`config.mk`:
```
export PLATFORM = asap7
export DESIGN_NAME = atm_ledger_arbiter
export DESIGN_NICKNAME = d
export VERILOG_FILES = /design/src/rtl/atm_ledger_arbiter.sv
export SDC_FILE = /design/constraint.sdc
export NUM_CORES = 1
export LEC_CHECK = 0
export ABC_AREA = 0
export BUFFER_PORTS_ARGS = -buffer_cell BUFx2_ASAP7_75t_R
export CORE_ASPECT_RATIO = 1.4
export CORE_UTILIZATION = 27
export CORNER = WC
export CTS_BUF_LIST = BUFx16f_ASAP7_75t_R
export DETAILED_ROUTE_END_ITERATION = 8
export PLACE_DENSITY = 0.42
export SYNTH_ARGS = -nofsm -noshare
export SYNTH_HDL_FRONTEND = slang
export SYNTH_SLANG_ARGS = --single-unit
```
`constraint.sdc`:
```
# times in ps, capacitances in fF
create_clock -name clk -period 890 [get_ports clk]
set_clock_uncertainty 5 [all_clocks]
set_input_delay 178 -clock clk [delete_from_list [all_inputs] [get_ports clk]]
set_output_delay 178 -clock clk [all_outputs]
set_load 5 [all_outputs]
```
`src/rtl/atm_ledger_arbiter.sv`:
```
// Round-robin arbiter that serialises read-modify-write transactions from
// NUM_TERM ATM terminals onto one shared account ledger.
module atm_ledger_arbiter #(
  parameter int          NUM_TERM     = 4,
  parameter int          NUM_ACCOUNTS = 4,
  parameter logic [15:0] INIT_BALANCE = 16'h1000
) (
  input  logic                     clk,
  input  logic                     rst,
  input  logic [NUM_TERM-1:0]      req,
  input  logic [2*NUM_TERM-1:0]    op,
  input  logic [8*NUM_TERM-1:0]    card,
  input  logic [16*NUM_TERM-1:0]   amt,
  output logic [NUM_TERM-1:0]      ack,
  output logic                     rsp_valid,
  output logic [2:0]               rsp_id,
  output logic [15:0]              rsp_balance,
  output logic                     rsp_ok,
  output logic [7:0]               rsp_err,
  output logic                     busy
);

  localparam logic [1:0] S_IDLE = 2'd0;
  localparam logic [1:0] S_ARB  = 2'd1;
  localparam logic [1:0] S_EXEC = 2'd2;
  localparam logic [1:0] S_RESP = 2'd3;

  localparam logic [1:0] OP_BAL = 2'b00;
  localparam logic [1:0] OP_WD  = 2'b01;
  localparam logic [1:0] OP_DEP = 2'b10;

  localparam logic [7:0] ERR_OK    = 8'h00;
  localparam logic [7:0] ERR_CARD  = 8'h01;
  localparam logic [7:0] ERR_FUNDS = 8'h02;
  localparam logic [7:0] ERR_OVF   = 8'h03;
  localparam logic [7:0] ERR_OP    = 8'h04;

  logic [1:0]          state_q, state_d;
  logic [2:0]          ptr_q, ptr_d;
  logic [2:0]          id_q, id_d;
  logic [1:0]          op_q, op_d;
  logic [7:0]          card_q, card_d;
  logic [15:0]         amt_q, amt_d;
  logic [15:0]         ledger_q [NUM_ACCOUNTS];
  logic [15:0]         ledger_d [NUM_ACCOUNTS];
  logic [NUM_TERM-1:0] ack_q, ack_d;
  logic                rsp_valid_q, rsp_valid_d;
  logic [2:0]          rsp_id_q, rsp_id_d;
  logic [15:0]         rsp_balance_q, rsp_balance_d;
  logic                rsp_ok_q, rsp_ok_d;
  logic [7:0]          rsp_err_q, rsp_err_d;

  // Scan starts just after the last served terminal so it becomes lowest priority.
  int          scan_idx;
  logic        grant_found;
  logic [2:0]  grant_id;
  logic [1:0]  grant_op;
  logic [7:0]  grant_card;
  logic [15:0] grant_amt;

  always_comb begin
    scan_idx    = 0;
    grant_found = 1'b0;
    grant_id    = '0;
    grant_op    = '0;
    grant_card  = '0;
    grant_amt   = '0;
    for (int i = 1; i <= NUM_TERM; i++) begin
      scan_idx = int'(ptr_q) + i;
      if (scan_idx >= NUM_TERM) scan_idx = scan_idx - NUM_TERM;
      if (!grant_found && req[scan_idx]) begin
        grant_found = 1'b1;
        grant_id    = 3'(scan_idx);
        grant_op    = op[scan_idx*2 +: 2];
        grant_card  = card[scan_idx*8 +: 8];
        grant_amt   = amt[scan_idx*16 +: 16];
      end
    end
  end

  logic        card_valid;
  logic [15:0] cur_bal;
  logic [16:0] dep_sum;
  logic [15:0] res_bal;
  logic        res_ok;
  logic [7:0]  res_err;

  always_comb begin
    card_valid = 32'(card_q) < NUM_ACCOUNTS;
    cur_bal    = '0;
    for (int a = 0; a < NUM_ACCOUNTS; a++) begin
      if (card_q == 8'(a)) cur_bal = ledger_q[a];
    end
    dep_sum = {1'b0, cur_bal} + {1'b0, amt_q};
    res_bal = cur_bal;
    res_ok  = 1'b0;
    res_err = ERR_OK;
    // Bad card outranks a reserved opcode, which outranks arithmetic errors.
    if (!card_valid) begin
      res_bal = '0;
      res_err = ERR_CARD;
    end else begin
      case (op_q)
        OP_BAL: res_ok = 1'b1;
        OP_WD: begin
          if (amt_q > cur_bal) begin
            res_err = ERR_FUNDS;
          end else begin
            res_bal = cur_bal - amt_q;
            res_ok  = 1'b1;
          end
        end
        OP_DEP: begin
          if (dep_sum[16]) begin
            res_err = ERR_OVF;
          end else begin
            res_bal = dep_sum[15:0];
            res_ok  = 1'b1;
          end
        end
        default: res_err = ERR_OP;
      endcase
    end
  end

  always_comb begin
    state_d       = state_q;
    ptr_d         = ptr_q;
    id_d          = id_q;
    op_d          = op_q;
    card_d        = card_q;
    amt_d         = amt_q;
    ledger_d      = ledger_q;
    ack_d         = '0;
    rsp_valid_d   = 1'b0;
    rsp_id_d      = rsp_id_q;
    rsp_balance_d = rsp_balance_q;
    rsp_ok_d      = rsp_ok_q;
    rsp_err_d     = rsp_err_q;
    case (state_q)
      S_IDLE: if (|req) state_d = S_ARB;
      S_ARB: begin
        if (grant_found) begin
          id_d    = grant_id;
          op_d    = grant_op;
          card_d  = grant_card;
          amt_d   = grant_amt;
          ptr_d   = grant_id;
          state_d = S_EXEC;
        end else begin
          state_d = S_IDLE;
        end
      end
      S_EXEC: begin
        rsp_valid_d   = 1'b1;
        rsp_id_d      = id_q;
        rsp_balance_d = res_bal;
        rsp_ok_d      = res_ok;
        rsp_err_d     = res_err;
        for (int t = 0; t < NUM_TERM; t++) begin
          ack_d[t] = (id_q == 3'(t));
        end
        state_d = S_RESP;
      end
      default: begin
        // The registered result doubles as the write-back value.
        if (rsp_ok_q && op_q != OP_BAL) begin
          for (int a = 0; a < NUM_ACCOUNTS; a++) begin
            if (card_q == 8'(a)) ledger_d[a] = rsp_balance_q;
          end
        end
        state_d = S_IDLE;
      end
    endcase
  end

  always_ff @(posedge clk) begin
    if (rst) begin
      state_q       <= S_IDLE;
      ptr_q         <= 3'(NUM_TERM - 1);
      id_q          <= '0;
      op_q          <= '0;
      card_q        <= '0;
      amt_q         <= '0;
      ack_q         <= '0;
      rsp_valid_q   <= 1'b0;
      rsp_id_q      <= '0;
      rsp_balance_q <= '0;
      rsp_ok_q      <= 1'b0;
      rsp_err_q     <= '0;
      for (int a = 0; a < NUM_ACCOUNTS; a++) ledger_q[a] <= INIT_BALANCE;
    end else begin
      state_q       <= state_d;
      ptr_q         <= ptr_d;
      id_q          <= id_d;
      op_q          <= op_d;
      card_q        <= card_d;
      amt_q         <= amt_d;
      ack_q         <= ack_d;
      rsp_valid_q   <= rsp_valid_d;
      rsp_id_q      <= rsp_id_d;
      rsp_balance_q <= rsp_balance_d;
      rsp_ok_q      <= rsp_ok_d;
      rsp_err_q     <= rsp_err_d;
      ledger_q      <= ledger_d;
    end
  end

  assign ack         = ack_q;
  assign rsp_valid   = rsp_valid_q;
  assign rsp_id      = rsp_id_q;
  assign rsp_balance = rsp_balance_q;
  assign rsp_ok      = rsp_ok_q;
  assign rsp_err     = rsp_err_q;
  assign busy        = (state_q != S_IDLE);

endmodule

```
# Word-level counts from Yosys, hierarchy flattened
# Cells that the tools add are included.
# classes
bitwise	2
n_eq_ne	11
n_lt_le_gt_ge	10
n_shift	12
n_reduce_logical	21
addsub	10
muxes	56
# op_table
op	count
variable part select 64 x 32 -> 16 bit	4
two-way mux 16 bit	11
< comparator 32 x 4 -> 1 bit, second input constant	4
two-way mux 32 bit	4
variable part select 32 x 32 -> 8 bit	4
variable part select 8 x 32 -> 2 bit	4
two-way mux 8 bit	4
case mux 16 bit (2 select lines)	1
subtractor 4 x 3 -> 5 bit, second input constant	4
adder 16 x 16 -> 17 bit	1
equality test 8 x 2 -> 1 bit, second input constant	2
greater-or-equal comparator 4 x 3 -> 1 bit, second input constant	4
greater-than comparator 16 bit	1
two-way mux 1 bit	16
two-way mux 2 bit	8
subtractor 16 bit	1
two-way mux 3 bit	5
AND reduction 3 bit	4
case mux 3 bit (3 select lines)	1
adder 3 x 2 -> 4 bit, second input constant	2
binary-select mux 1 bit (select 2 bit)	4
equality test 8 x 1 -> 1 bit, second input constant	1
logical NOT 8 bit	1
< comparator 8 x 3 -> 1 bit, second input constant	1
other kinds (19)	30
# totals
elab_cells	138
reg_bits	131

# Logic depth before layout (Yosys ltp)
# Gate-level depths: netlist of the first run.
# depth
depth_word	18
mapped_depth	16

# Worst setup path before layout of the first run
# OpenSTA, ideal clock, no wires.
# synth_timing
path_kind	flip-flop to flip-flop
from	register card_q[0]
to	register rsp_balance_q[5], in the netlist rsp_balance[5]
required_ps	857.4
path_slack_ps	119.4
stages_incl_launch_ff	16
arrival_time_ps	738.0
cell_sequence	DFFHQNx1 BUFx4f BUFx4f OA21x2 AO22x1 NOR2x1 FAx1 OA21x2 OA211x2 OA211x2 OAI21x1 AND3x2 BUFx3 AO22x1 AO32x1 BUFx2
# synth_between
elab_chain_len	9
elab_cells_between_ends	16
# synth_rtl
element	line_no	text
from (decl)	42	logic [7:0] card_q, card_d;
from (signal assigned)	197	card_q <= card_d;
logical NOT 8 bit	92	if (card_q == 8'(a)) cur_bal = ledger_q[a];
two-way mux 16 bit (4 in series)	92	
adder 16 x 16 -> 17 bit (tied with other cells)	94	dep_sum = {1'b0, cur_bal} + {1'b0, amt_q};
two-way mux 16 bit (on tied branches)	114, 106	
case mux 16 bit (2 select lines)	103	case (op_q)
two-way mux 16 bit (*)	99	if (!card_valid) begin
to (signal assigned)	202	rsp_balance_q <= rsp_balance_d;
to (decl)	49	logic [15:0] rsp_balance_q, rsp_balance_d;
# Every way passes the cells marked *; elsewhere a longest branch is shown, timed or not.
# A chain may end at the register's enable or synchronous reset.

# Final worst setup path of the first run
# layout_timing
from	register card_q[0]
to	register rsp_balance_q[14], in the netlist rsp_balance[14]
# The elaborated chain is that of the path after synthesis.

==> key figures, run 1 <==
Logic synthesis
  – Commonest cells post-synth: 242 x OA211x2, 208 x BUFx2, 174 x INVx1, 167 x NAND2x1, 152 x AO21x1
  – Most frequent cell after synthesis: OA211x2
  – Syn. warnings: 1
  – Syn avg cell area: 0.1095 sq um
  – Yosys reg bits: 125
  – Synth area leader: DFFHQNx1
  – Main synth FF type: DFFHQNx1
  – Synth unique cells: 48
  – Synth area leaders: DFFHQNx1 21%, OA211x2 16%, BUFx2 8.7%
  – Post-synth ARST share: 0%
  – Yosys top cell area share: 20.79%
  – Mapped Cells: 1601
  – Synthesized cell area: 175.3 sq um
  – Register area share after synthesis: 20.79%

Clocking
  – CTS Buf Count: 17
  – CTS Buffer Depth: 2
  – CTS tree: built
  – CTS H-tree lvls: 4
  – CTS sink cnt: 125
  – Clock transition at path regs: 17 ps
  – Root buf cell: BUFx16f
  – Worst-Skew Late Latency: 88 ps
  – CTS resizes: 0
  – # Post-CTS Setup Buffers: 0
  – Cts-stage hold buffer count: 0

Placement
  – Placer Congestion: 0.5811
  – Post-detail-place hpwl: 3749 microns
  – Place WS: 81.82 ps
  – Number of port buffers: 138
  – Post-placement cell count: 1760

STA
  – Final setup margin: 70.66 ps
  – Min cycle time layout: 819.3 ps
  – Final setup TNS: 0 ps
  – Rel. slew slack: 7.531%
  – Setup violators final: 0
  – Final Max Tran Viols: 0
  – Achievable frequency: 1221 MHz
  – Final Cycle Share: 92.06%
  – RSZ-0062 raised after global routing: no
  – Worst-Margin Slew: 295.9 ps
  – Final hold violations: 0

Die
  – Chip Height: 32.15 microns
  – Core Box Area: 644.1 sq um
  – Row count: 111
  – Starting Density: 27.21%
  – Chip Width: 23.53 microns
  – Full die area: 756.6 sq um
  – Top Ports: 144

Cells and area
  – Share of post-route cells with drive strength above 1: 46.09%
  – Inserted Diodes: 0
  – Area grow syn2layout: 5.382%
  – Final Non-Filler Cells: 1793
  – Final Util: 28.68%
  – Fillers: 3112
  – Final net count: 1669

Worst setup path
  – Critical path class: reg -> reg
  – CP startpoint kind: register
  – Critical path data arrival time: 874 ps
  – Crit Path Max Fanout: 40
  – Worst Path Required: 945 ps
  – CP endpoint kind: register

Drt
  – First-pass DRT Iterations: 4
  – Post-DR wirelength/cell: 2.790 microns
  – DR vias: 14170
  – Final ANT Viol Nets: 0
  – DR WL M3: 2625 microns
  – Drt total wl: 5003 microns
  – DRC Markers: 0
  – Starting DRT DRC Count: 380
  – DR WL M4: 299 microns
  – DRT M2 WL: 1998 microns
  – Vias per cell: 7.904

Global routing
  – First-pass GRT wire length: 7354 microns
  – Largest net degree at the start of global routing: 98
  – Gr ovfl total: 0
  – All-Layer GR Usage: 7.743%
  – Number of global-route vias before repair: 12540

Outcome
  – Status: complete, no violations

Pwr
  – Maximum vdd drop: 0.001431 V
  – PwrDens: 2938 nW/um^2
  – Total power: 542.8 uW
  – Leakage: 2447 nW

Hold path
  – Min-delay worst type: reg -> reg

Job
  – Max_cap viols: 0
worst max-delay path: stages, from the launching register on:
cell      delay (ps)
DFFHQNx2          85
BUFx5             74
NAND2x1           39
OA211x2           63
AO222x2           75
NOR2x1            51
AND5x2            69
OA21x2            48
AO211x2           64
AND3x2            94
AO21x1            41
AO221x1           35
AO32x1            36
registers in the layout, indices dropped and copies added (netlist names), 2 cells and up:
signal       flops
card_q           8
ack              4
op_q             2
ptr_q            3
ledger_q        64
rsp_err          3
state_q          2
rsp_id           3
rsp_balance     16
amt_q           16
id_q             2
metal layers:
metal	part of all wire (%)	global-route usage (%)
M2	40	17.02
M3	52	17.12
M4	6.0	1.710
M5	1.6	1.343
M6	0	0
M7	0.040	0
stage by stage:
stage | hold WS, ps | instance area, sq um
finish | 76.73 | 184.7
global route | 83.94 | 184.7
CTS | 78.11 | 184.3
global placement | 83.79 | 176.6
detailed placement | 84.33 | 176.6
floorplan | 81.39 | 175.5
power breakdown:
part / total (mW) / switching [mW] / internal [mW] / leakage (nW)
combinational: 0.209 / 0.107 / 0.100 / 1970
sequential: 0.147 / 0.00691 / 0.140 / 331
clock: 0.187 / 0.0715 / 0.115 / 149
final timing paths:
| check | cells after the start | slack, ps | start | end |
|---|---|---|---|---|
| setup reg to reg | 12 | 71 | card_q[0] | rsp_balance[14] |
| hold reg to reg | 1 | 77 | id_q[1] | ack[1] |
| setup / recovery | 12 | 71 | card_q[0] | rsp_balance[14] |
| hold / removal | 1 | 77 | id_q[1] | ack[1] |
layout by cell type (no fill, tap or decap), drive strengths merged, types with 2 or more instances in the layout:
cell and count:
AND2 148, BUF 180, AO22 43, AOI211 5, OAI22 2, XNOR2 29, CKINVDC 3, DFFHQN 125
AO31 5, NAND3 2, OA22 4, AOI221 2, AND3 23, OR3 14, AO221 33, OR5 2
OR2 23, OA211 242, TIELO 5, AND4 12, INV 186, OA21 37, AO32 17, OAI21 17
AO21 152, NOR2 14, NAND2 168, AOI21 14, MAJ 25, OR4 31
kinds of logic after synthesis:
| kind of cell | after synthesis | share of synthesized area, % |
|---|---|---|
| simple gates | 439 | 22.66 |
| other cells | 1 | 0.02495 |
| xor+xnor | 29 | 2.662 |
| flops | 125 | 20.79 |
| compound gates | 578 | 37.43 |
| fa+ha+maj | 26 | 1.988 |
| buf+inv | 403 | 14.44 |
area by class of cell:
type                            count  area [sq um]  area share [%]
Multi-Input combinational cell   1072         113.5           61.44
Sequential cell                   125         36.54           19.78
Tie cell                            5        0.2187          0.1184
Clock buffer                       18         5.774           3.125
Timing Repair Buffer              162         12.52           6.780
Inverter                          175         7.757           4.199
Tap cell                          222         6.474           3.504
Clock inverter                     14         1.954           1.058
Note: power is estimated with default switching activity, not from simulation.
==> run 2, diff against run 1 <==
- clock period: 890 -> 800 ps (I/O delays scaled with it)
==> run 2 against run 1 <==
  * Hold slack improved by 1.5 ps
  * Clock-buffer cell count did not move
  * Die area did not move
  * Clock power rose by 8%
  * Largest cell class unchanged
  * Via count fell by 0.83%
  * Cell count rose by 0.95%
  * Sequential power rose by 11%
  * Largest power group unchanged
  * Utilization rose by 0.091 points
==> key figures, run 2 (synthesized netlist as in run 1, its figures left out) <==
Outcome
  – Status: complete, no violations (unchanged)

Worst setup path
  – CP startpoint kind: register (unchanged)
  – Delay of the slowest critical-path stage: 108 ps (was 94 ps)
  – Worst Path Required: 868 ps (was 945 ps)
  – R2R cell count: 13 (was 12)
  – CP endpoint kind: register (unchanged)
  – Critical path class: reg -> reg (unchanged)
  – Crit Path Max Fanout: 30 (was 40)
  – Critical path data arrival time: 858 ps (was 874 ps)
  – Crit-path slowest cell: DFFHQNx2 (was AND3x2)
  – Worst-path cell chain: BUFx5 > NAND2x1 > OA211x2 > OA21x2 > XNOR2x2 > BUFx2 > AND2x2 > AO21x1 > AO21x1 > AO21x1 > AO21x1 > AO221x1 > OA211x2 (was BUFx5 > NAND2x1 > OA211x2 > AO222x2 > NOR2x1 > AND5x2 > OA21x2 > AO211x2 > AND3x2 > AO21x1 > AO221x1 > AO32x1)
  – Most frequent CP cell: AO21x1

Drt
  – Final ANT Viol Nets: 0 (unchanged)
  – DR vias: 14050 (was 14170)
  – Post-DR wirelength/cell: 2.738 microns (was 2.790 microns)
  – First-pass DRT Iterations: 5 (was 4)
  – Drt total wl: 4955 microns (was 5003 microns)
  – Vias per cell: 7.765 (was 7.904)
  – DRC Markers: 0 (unchanged)
  – Starting DRT DRC Count: 398 (was 380)

Die
  – Top Ports: 144 (unchanged)
  – Row count: 111 (unchanged)
  – Chip Width: 23.53 microns (unchanged)
  – Core Box Area: 644.1 sq um (unchanged)
  – Full die area: 756.6 sq um (unchanged)
  – Starting Density: 27.21% (unchanged)
  – Chip Height: 32.15 microns (unchanged)

Cells and area
  – Area grow syn2layout: 5.714% (was 5.382%)
  – Reg area: 36.54 sq um (unchanged)
  – Most common cell after layout, fill and taps aside: OA211x2 (unchanged)
  – Fillers: 3045 (was 3112)
  – Final Util: 28.77% (was 28.68%)
  – Share of post-route cells with drive strength above 1: 46.60% (was 46.09%)
  – Final Non-Filler Cells: 1810 (was 1793)
  – Number of flip-flops in the largest register: 64 (unchanged)
  – Final net count: 1686 (was 1669)
  – Multi-input gate area: 113.7 sq um (was 113.5 sq um)
  – Largest register by flop count: ledger_q (unchanged)
  – Most frequent cells in the layout: 242 x OA211x2, 172 x INVx1, 168 x NAND2x1 (was 242 x OA211x2, 171 x INVx1, 167 x NAND2x1)
  – Inserted Diodes: 0 (unchanged)

STA
  – Final Cycle Share: 98.66% (was 92.06%)
  – Rel. slew slack: 12.01% (was 7.531%)
  – Final hold violations: 0 (unchanged)
  – Achievable frequency: 1267 MHz (was 1221 MHz)
  – Min cycle time layout: 789.3 ps (was 819.3 ps)
  – Final Max Tran Viols: 0 (unchanged)
  – RSZ-0062 raised after global routing: yes (was no)
  – Final setup margin: 10.74 ps (was 70.66 ps)
  – Worst-Margin Slew: 281.6 ps (was 295.9 ps)
  – Setup violators final: 0 (unchanged)
  – Hold_ws: 78.24 ps (was 76.73 ps)

Global routing
  – All-Layer GR Usage: 7.678% (was 7.743%)
  – First-pass GRT wire length: 7326 microns (was 7354 microns)
  – Gr ovfl total: 0 (unchanged)
  – Largest net degree at the start of global routing: 122 (was 98)
  – Number of global-route vias before repair: 12500 (was 12540)

Clocking
  – CTS tree: built (unchanged)
  – CTS resizes: 0 (unchanged)
  – CTS H-tree lvls: 4 (unchanged)
  – Worst-Skew Late Latency: 86 ps (was 88 ps)
  – Root buf cell: BUFx16f (unchanged)
  – Cts-stage hold buffer count: 0 (unchanged)
  – CTS sink cnt: 125 (unchanged)
  – # Post-CTS Setup Buffers: 0 (unchanged)
  – CTS Buf Count: 17 (unchanged)
  – Clock transition at path regs: 17 ps (about the same)
  – CTS Buffer Depth: 2 (unchanged)

Pwr
  – Maximum vdd drop: 0.001810 V (was 0.001431 V)
  – Leakage: 2469 nW (was 2447 nW)
  – PwrDens: 3245 nW/um^2 (was 2938 nW/um^2)

Placement
  – Number of port buffers: 138 (unchanged)
  – Post-placement cell count: 1777 (was 1760)
  – Post-detail-place hpwl: 3760 microns (was 3749 microns)
  – Placer Congestion: 0.5739 (was 0.5811)
  – Place WS: 14.00 ps (was 81.82 ps)

Hold path
  – Min-delay worst type: reg -> reg (unchanged)
  – Worst Hold Depth: 1 (unchanged)

Job
  – Max_cap viols: 0 (unchanged)
[run 2: cell count changes in the layout (fill, tap and decap cells not counted), moves of 2 or more]
cell and change:
BUFx2 +11, BUFx6f +5, INVx5 +3, BUFx3 +2, CKINVDCx5p33 -2
[run 2: power breakdown]
group | switching, mW | internal [mW]
Combinational | 0.120 | 0.114
Sequential | 0.00707 | 0.155
Clock | 0.0755 | 0.127
[run 2: final cells by class]
type	instances	share of cell area (%)
clock inverter	14	0.6294
inverter	175	4.194
tie	5	0.1180
clock buffer	18	3.116
multi-input combinational	1073	61.35
tap	222	3.493
timing repair buffer	178	7.380
sequential	125	19.72
[run 2: through the flow]
stage | setup TNS, ps | instance area (sq um) | power, mW
floorplan | 0 | 175.5 | 0.3695
global route | -0.7567 | 185.3 | 0.6207
detailed placement | 0 | 178.2 | 0.4022
global placement | 0 | 178.2 | 0.4019
finish | 0 | 185.3 | 0.6013
CTS | 0 | 185.1 | 0.6035
[run 2: worst max-delay path: cells and delay by family, from the launching register on]
kind            cells  cell delay, ps
buf+inv             2             110
compound gates      8             399
xor+xnor            1              69
flops               1             108
simple gates        2              63
[run 2: worst paths after layout]
path / startpoint / end / slack [ps]
hold / removal: id_q[1] / ack[1] / 78
setup reg to reg: card_q[1] / rsp_balance[15] / 11
setup / recovery: card_q[1] / rsp_balance[15] / 11
hold reg to reg: id_q[1] / ack[1] / 78
[run 2: layer usage]
layer  global-route usage (%)  vias to the layer above  wire length [microns]
M1                          -                     5503                      -
M2                      17.09                     7833                   1983
M3                      16.74                      648                   2593
M4                      1.975                       70                    305
M5                      1.138                        0                     72
M6                          0                        0                      0
M7                          0                        -                      0
==> run 3, diff against run 2 <==
- CELL_PAD_IN_SITES_DETAIL_PLACEMENT: unset -> 1
- CELL_PAD_IN_SITES_GLOBAL_PLACEMENT: unset -> 1
- PLACE_DENSITY: 0.42 -> 0.51
==> run 3 against run 2 <==
  * Sequential cell count stayed put
  * Non-clock buffer count is 4 higher
  * Fmax is 1.6% higher
  * Clock-buffer cell count is 1 lower
  * Largest cell class unchanged
==> key figures, run 3 (synthesized netlist as in run 1, its figures left out) <==
STA
  – Final setup margin: 22.96 ps (was 10.74 ps)
  – RSZ-0062 raised after global routing: no (was yes)
  – Final Max Tran Viols: 0 (unchanged)
  – Worst-Margin Slew: 266.8 ps (was 281.6 ps)
  – Achievable frequency: 1287 MHz (was 1267 MHz)
  – Hold_ws: 79.83 ps (was 78.24 ps)
  – Setup violators final: 0 (unchanged)
  – Min cycle time layout: 777.0 ps (was 789.3 ps)
  – Final hold violations: 0 (unchanged)
  – Rel. slew slack: 16.61% (was 12.01%)
  – Final setup TNS: 0 ps (unchanged)
  – Final Cycle Share: 97.13% (was 98.66%)

Cells and area
  – Share of post-route cells with drive strength above 1: 46.86% (was 46.60%)
  – Most common cell after layout, fill and taps aside: OA211x2 (unchanged)
  – Most frequent cells in the layout: 242 x OA211x2, 172 x INVx1, 167 x NAND2x1, 167 x BUFx2, 152 x AO21x1 (was 242 x OA211x2, 172 x INVx1, 168 x NAND2x1)
  – Multi-input gate area: 113.7 sq um (about the same)
  – Largest register by flop count: ledger_q (unchanged)
  – Reg area: 36.54 sq um (unchanged)
  – Final Util: 28.83% (was 28.77%)
  – Final Non-Filler Cells: 1814 (was 1810)
  – Fillers: 3574 (was 3045)
  – Area grow syn2layout: 5.947% (was 5.714%)
  – Final net count: 1690 (was 1686)
  – Number of flip-flops in the largest register: 64 (unchanged)
  – Final design area excluding fillers: 185.7 sq um (was 185.3 sq um)
  – Inserted Diodes: 0 (unchanged)

Drt
  – First-pass DRT Iterations: 4 (was 5)
  – Max layer used: M5 (unchanged)
  – Final ANT Viol Nets: 0 (unchanged)
  – Post-DR wirelength/cell: 2.826 microns (was 2.738 microns)
  – DR WL M3: 2685 microns (was 2593 microns)
  – DR WL M4: 279 microns (was 305 microns)
  – DR vias: 14100 (was 14050)
  – Starting DRT DRC Count: 359 (was 398)
  – Drt total wl: 5127 microns (was 4955 microns)
  – Vias per cell: 7.771 (was 7.765)
  – DRT M2 WL: 2073 microns (was 1983 microns)
  – DRC Markers: 0 (unchanged)

Placement
  – Post-placement cell count: 1779 (was 1777)
  – Post-detail-place hpwl: 3864 microns (was 3760 microns)
  – Number of port buffers: 138 (unchanged)
  – Place WS: 9.800 ps (was 14.00 ps)
  – DP Area: 178.3 sq um (was 178.2 sq um)
  – Placer Congestion: 0.5627 (was 0.5739)

Worst setup path
  – Critical path data arrival time: 833 ps (was 858 ps)
  – CP endpoint kind: register (unchanged)
  – Critical path class: reg -> reg (unchanged)
  – CP startpoint kind: register (unchanged)
  – R2R setup slack: 23 ps (was 11 ps)
  – Worst Path Required: 856 ps (was 868 ps)
  – Crit Path Max Fanout: 24 (was 30)

Global routing
  – All-Layer GR Usage: 7.940% (was 7.678%)
  – Gr ovfl total: 0 (unchanged)
  – First-pass GRT wire length: 7573 microns (was 7326 microns)
  – Largest net degree at the start of global routing: 112 (was 122)
  – Number of global-route vias before repair: 13050 (was 12500)

Clocking
  – CTS Buffer Depth: 2 (unchanged)
  – Clock transition at path regs: 17 ps (about the same)
  – Root buf cell: BUFx16f (unchanged)
  – Worst-Skew Late Latency: 85 ps (was 86 ps)
  – Cts-stage hold buffer count: 0 (unchanged)
  – CTS Buf Count: 17 (unchanged)
  – CTS tree: built (unchanged)
  – CTS sink cnt: 125 (unchanged)
  – CTS H-tree lvls: 4 (unchanged)

Job
  – Max_cap viols: 0 (unchanged)

Outcome
  – Status: complete, no violations (unchanged)

Die
  – Row count: 111 (unchanged)
  – Chip Height: 32.15 microns (unchanged)
  – Chip Width: 23.53 microns (unchanged)
  – Starting Density: 27.21% (unchanged)
  – Full die area: 756.6 sq um (unchanged)
  – Top Ports: 144 (unchanged)
  – Core Box Area: 644.1 sq um (unchanged)

Pwr
  – Total power: 595.2 uW (was 601.3 uW)
  – Maximum vdd drop: 0.001973 V (was 0.001810 V)
  – Leakage: 2471 nW (was 2469 nW)
  – PwrDens: 3205 nW/um^2 (was 3245 nW/um^2)

Hold path
  – Min-delay worst type: reg -> reg (unchanged)
[run 3: what timing repair did]
item	4_1_cts	5_1_grt
setup buffers	0	2
gates resized for setup	0	3
endpoints found under the setup margin	0	12
[run 3: critical path: stages (launching register included)]
cell      delay (ps)
DFFHQNx1          79
AND4x2            74
AND4x2            74
AO32x1            95
XNOR2x2           76
AND2x2            35
OA21x2            35
AO211x2           53
NAND2x2           73
AO221x1           73
AO22x1            34
AO32x1            35
[run 3: per-layer routing]
metal / vias up / global-route usage, %
M1: 5511 / -
M2: 7963 / 17.40
M3: 554 / 17.45
M4: 69 / 1.914
M5: 0 / 1.411
M6: 0 / 0
M7: - / 0
[run 3: area by class of cell]
cell class / count / share of cell area, %
multi-input combinational: 1073 / 61.23
sequential: 125 / 19.67
timing repair buffer: 182 / 7.497
inverter: 175 / 4.176
tap: 222 / 3.486
clock buffer: 17 / 2.936
clock inverter: 15 / 0.8793
tie: 5 / 0.1178
[run 3: where the power goes]
part	switching (mW)	internal [mW]
Sequential	0.00686	0.155
Clock	0.0762	0.120
Combinational	0.120	0.114
[run 3: worst paths after layout]
| check | cells past startpoint | from | endpoint |
|---|---|---|---|
| worst max-delay path | 11 | card_q[4] | rsp_balance[5] |
| worst min-delay path | 1 | id_q[1] | ack[1] |
| worst max register to register | 11 | card_q[4] | rsp_balance[5] |
| worst min register to register | 1 | id_q[1] | ack[1] |
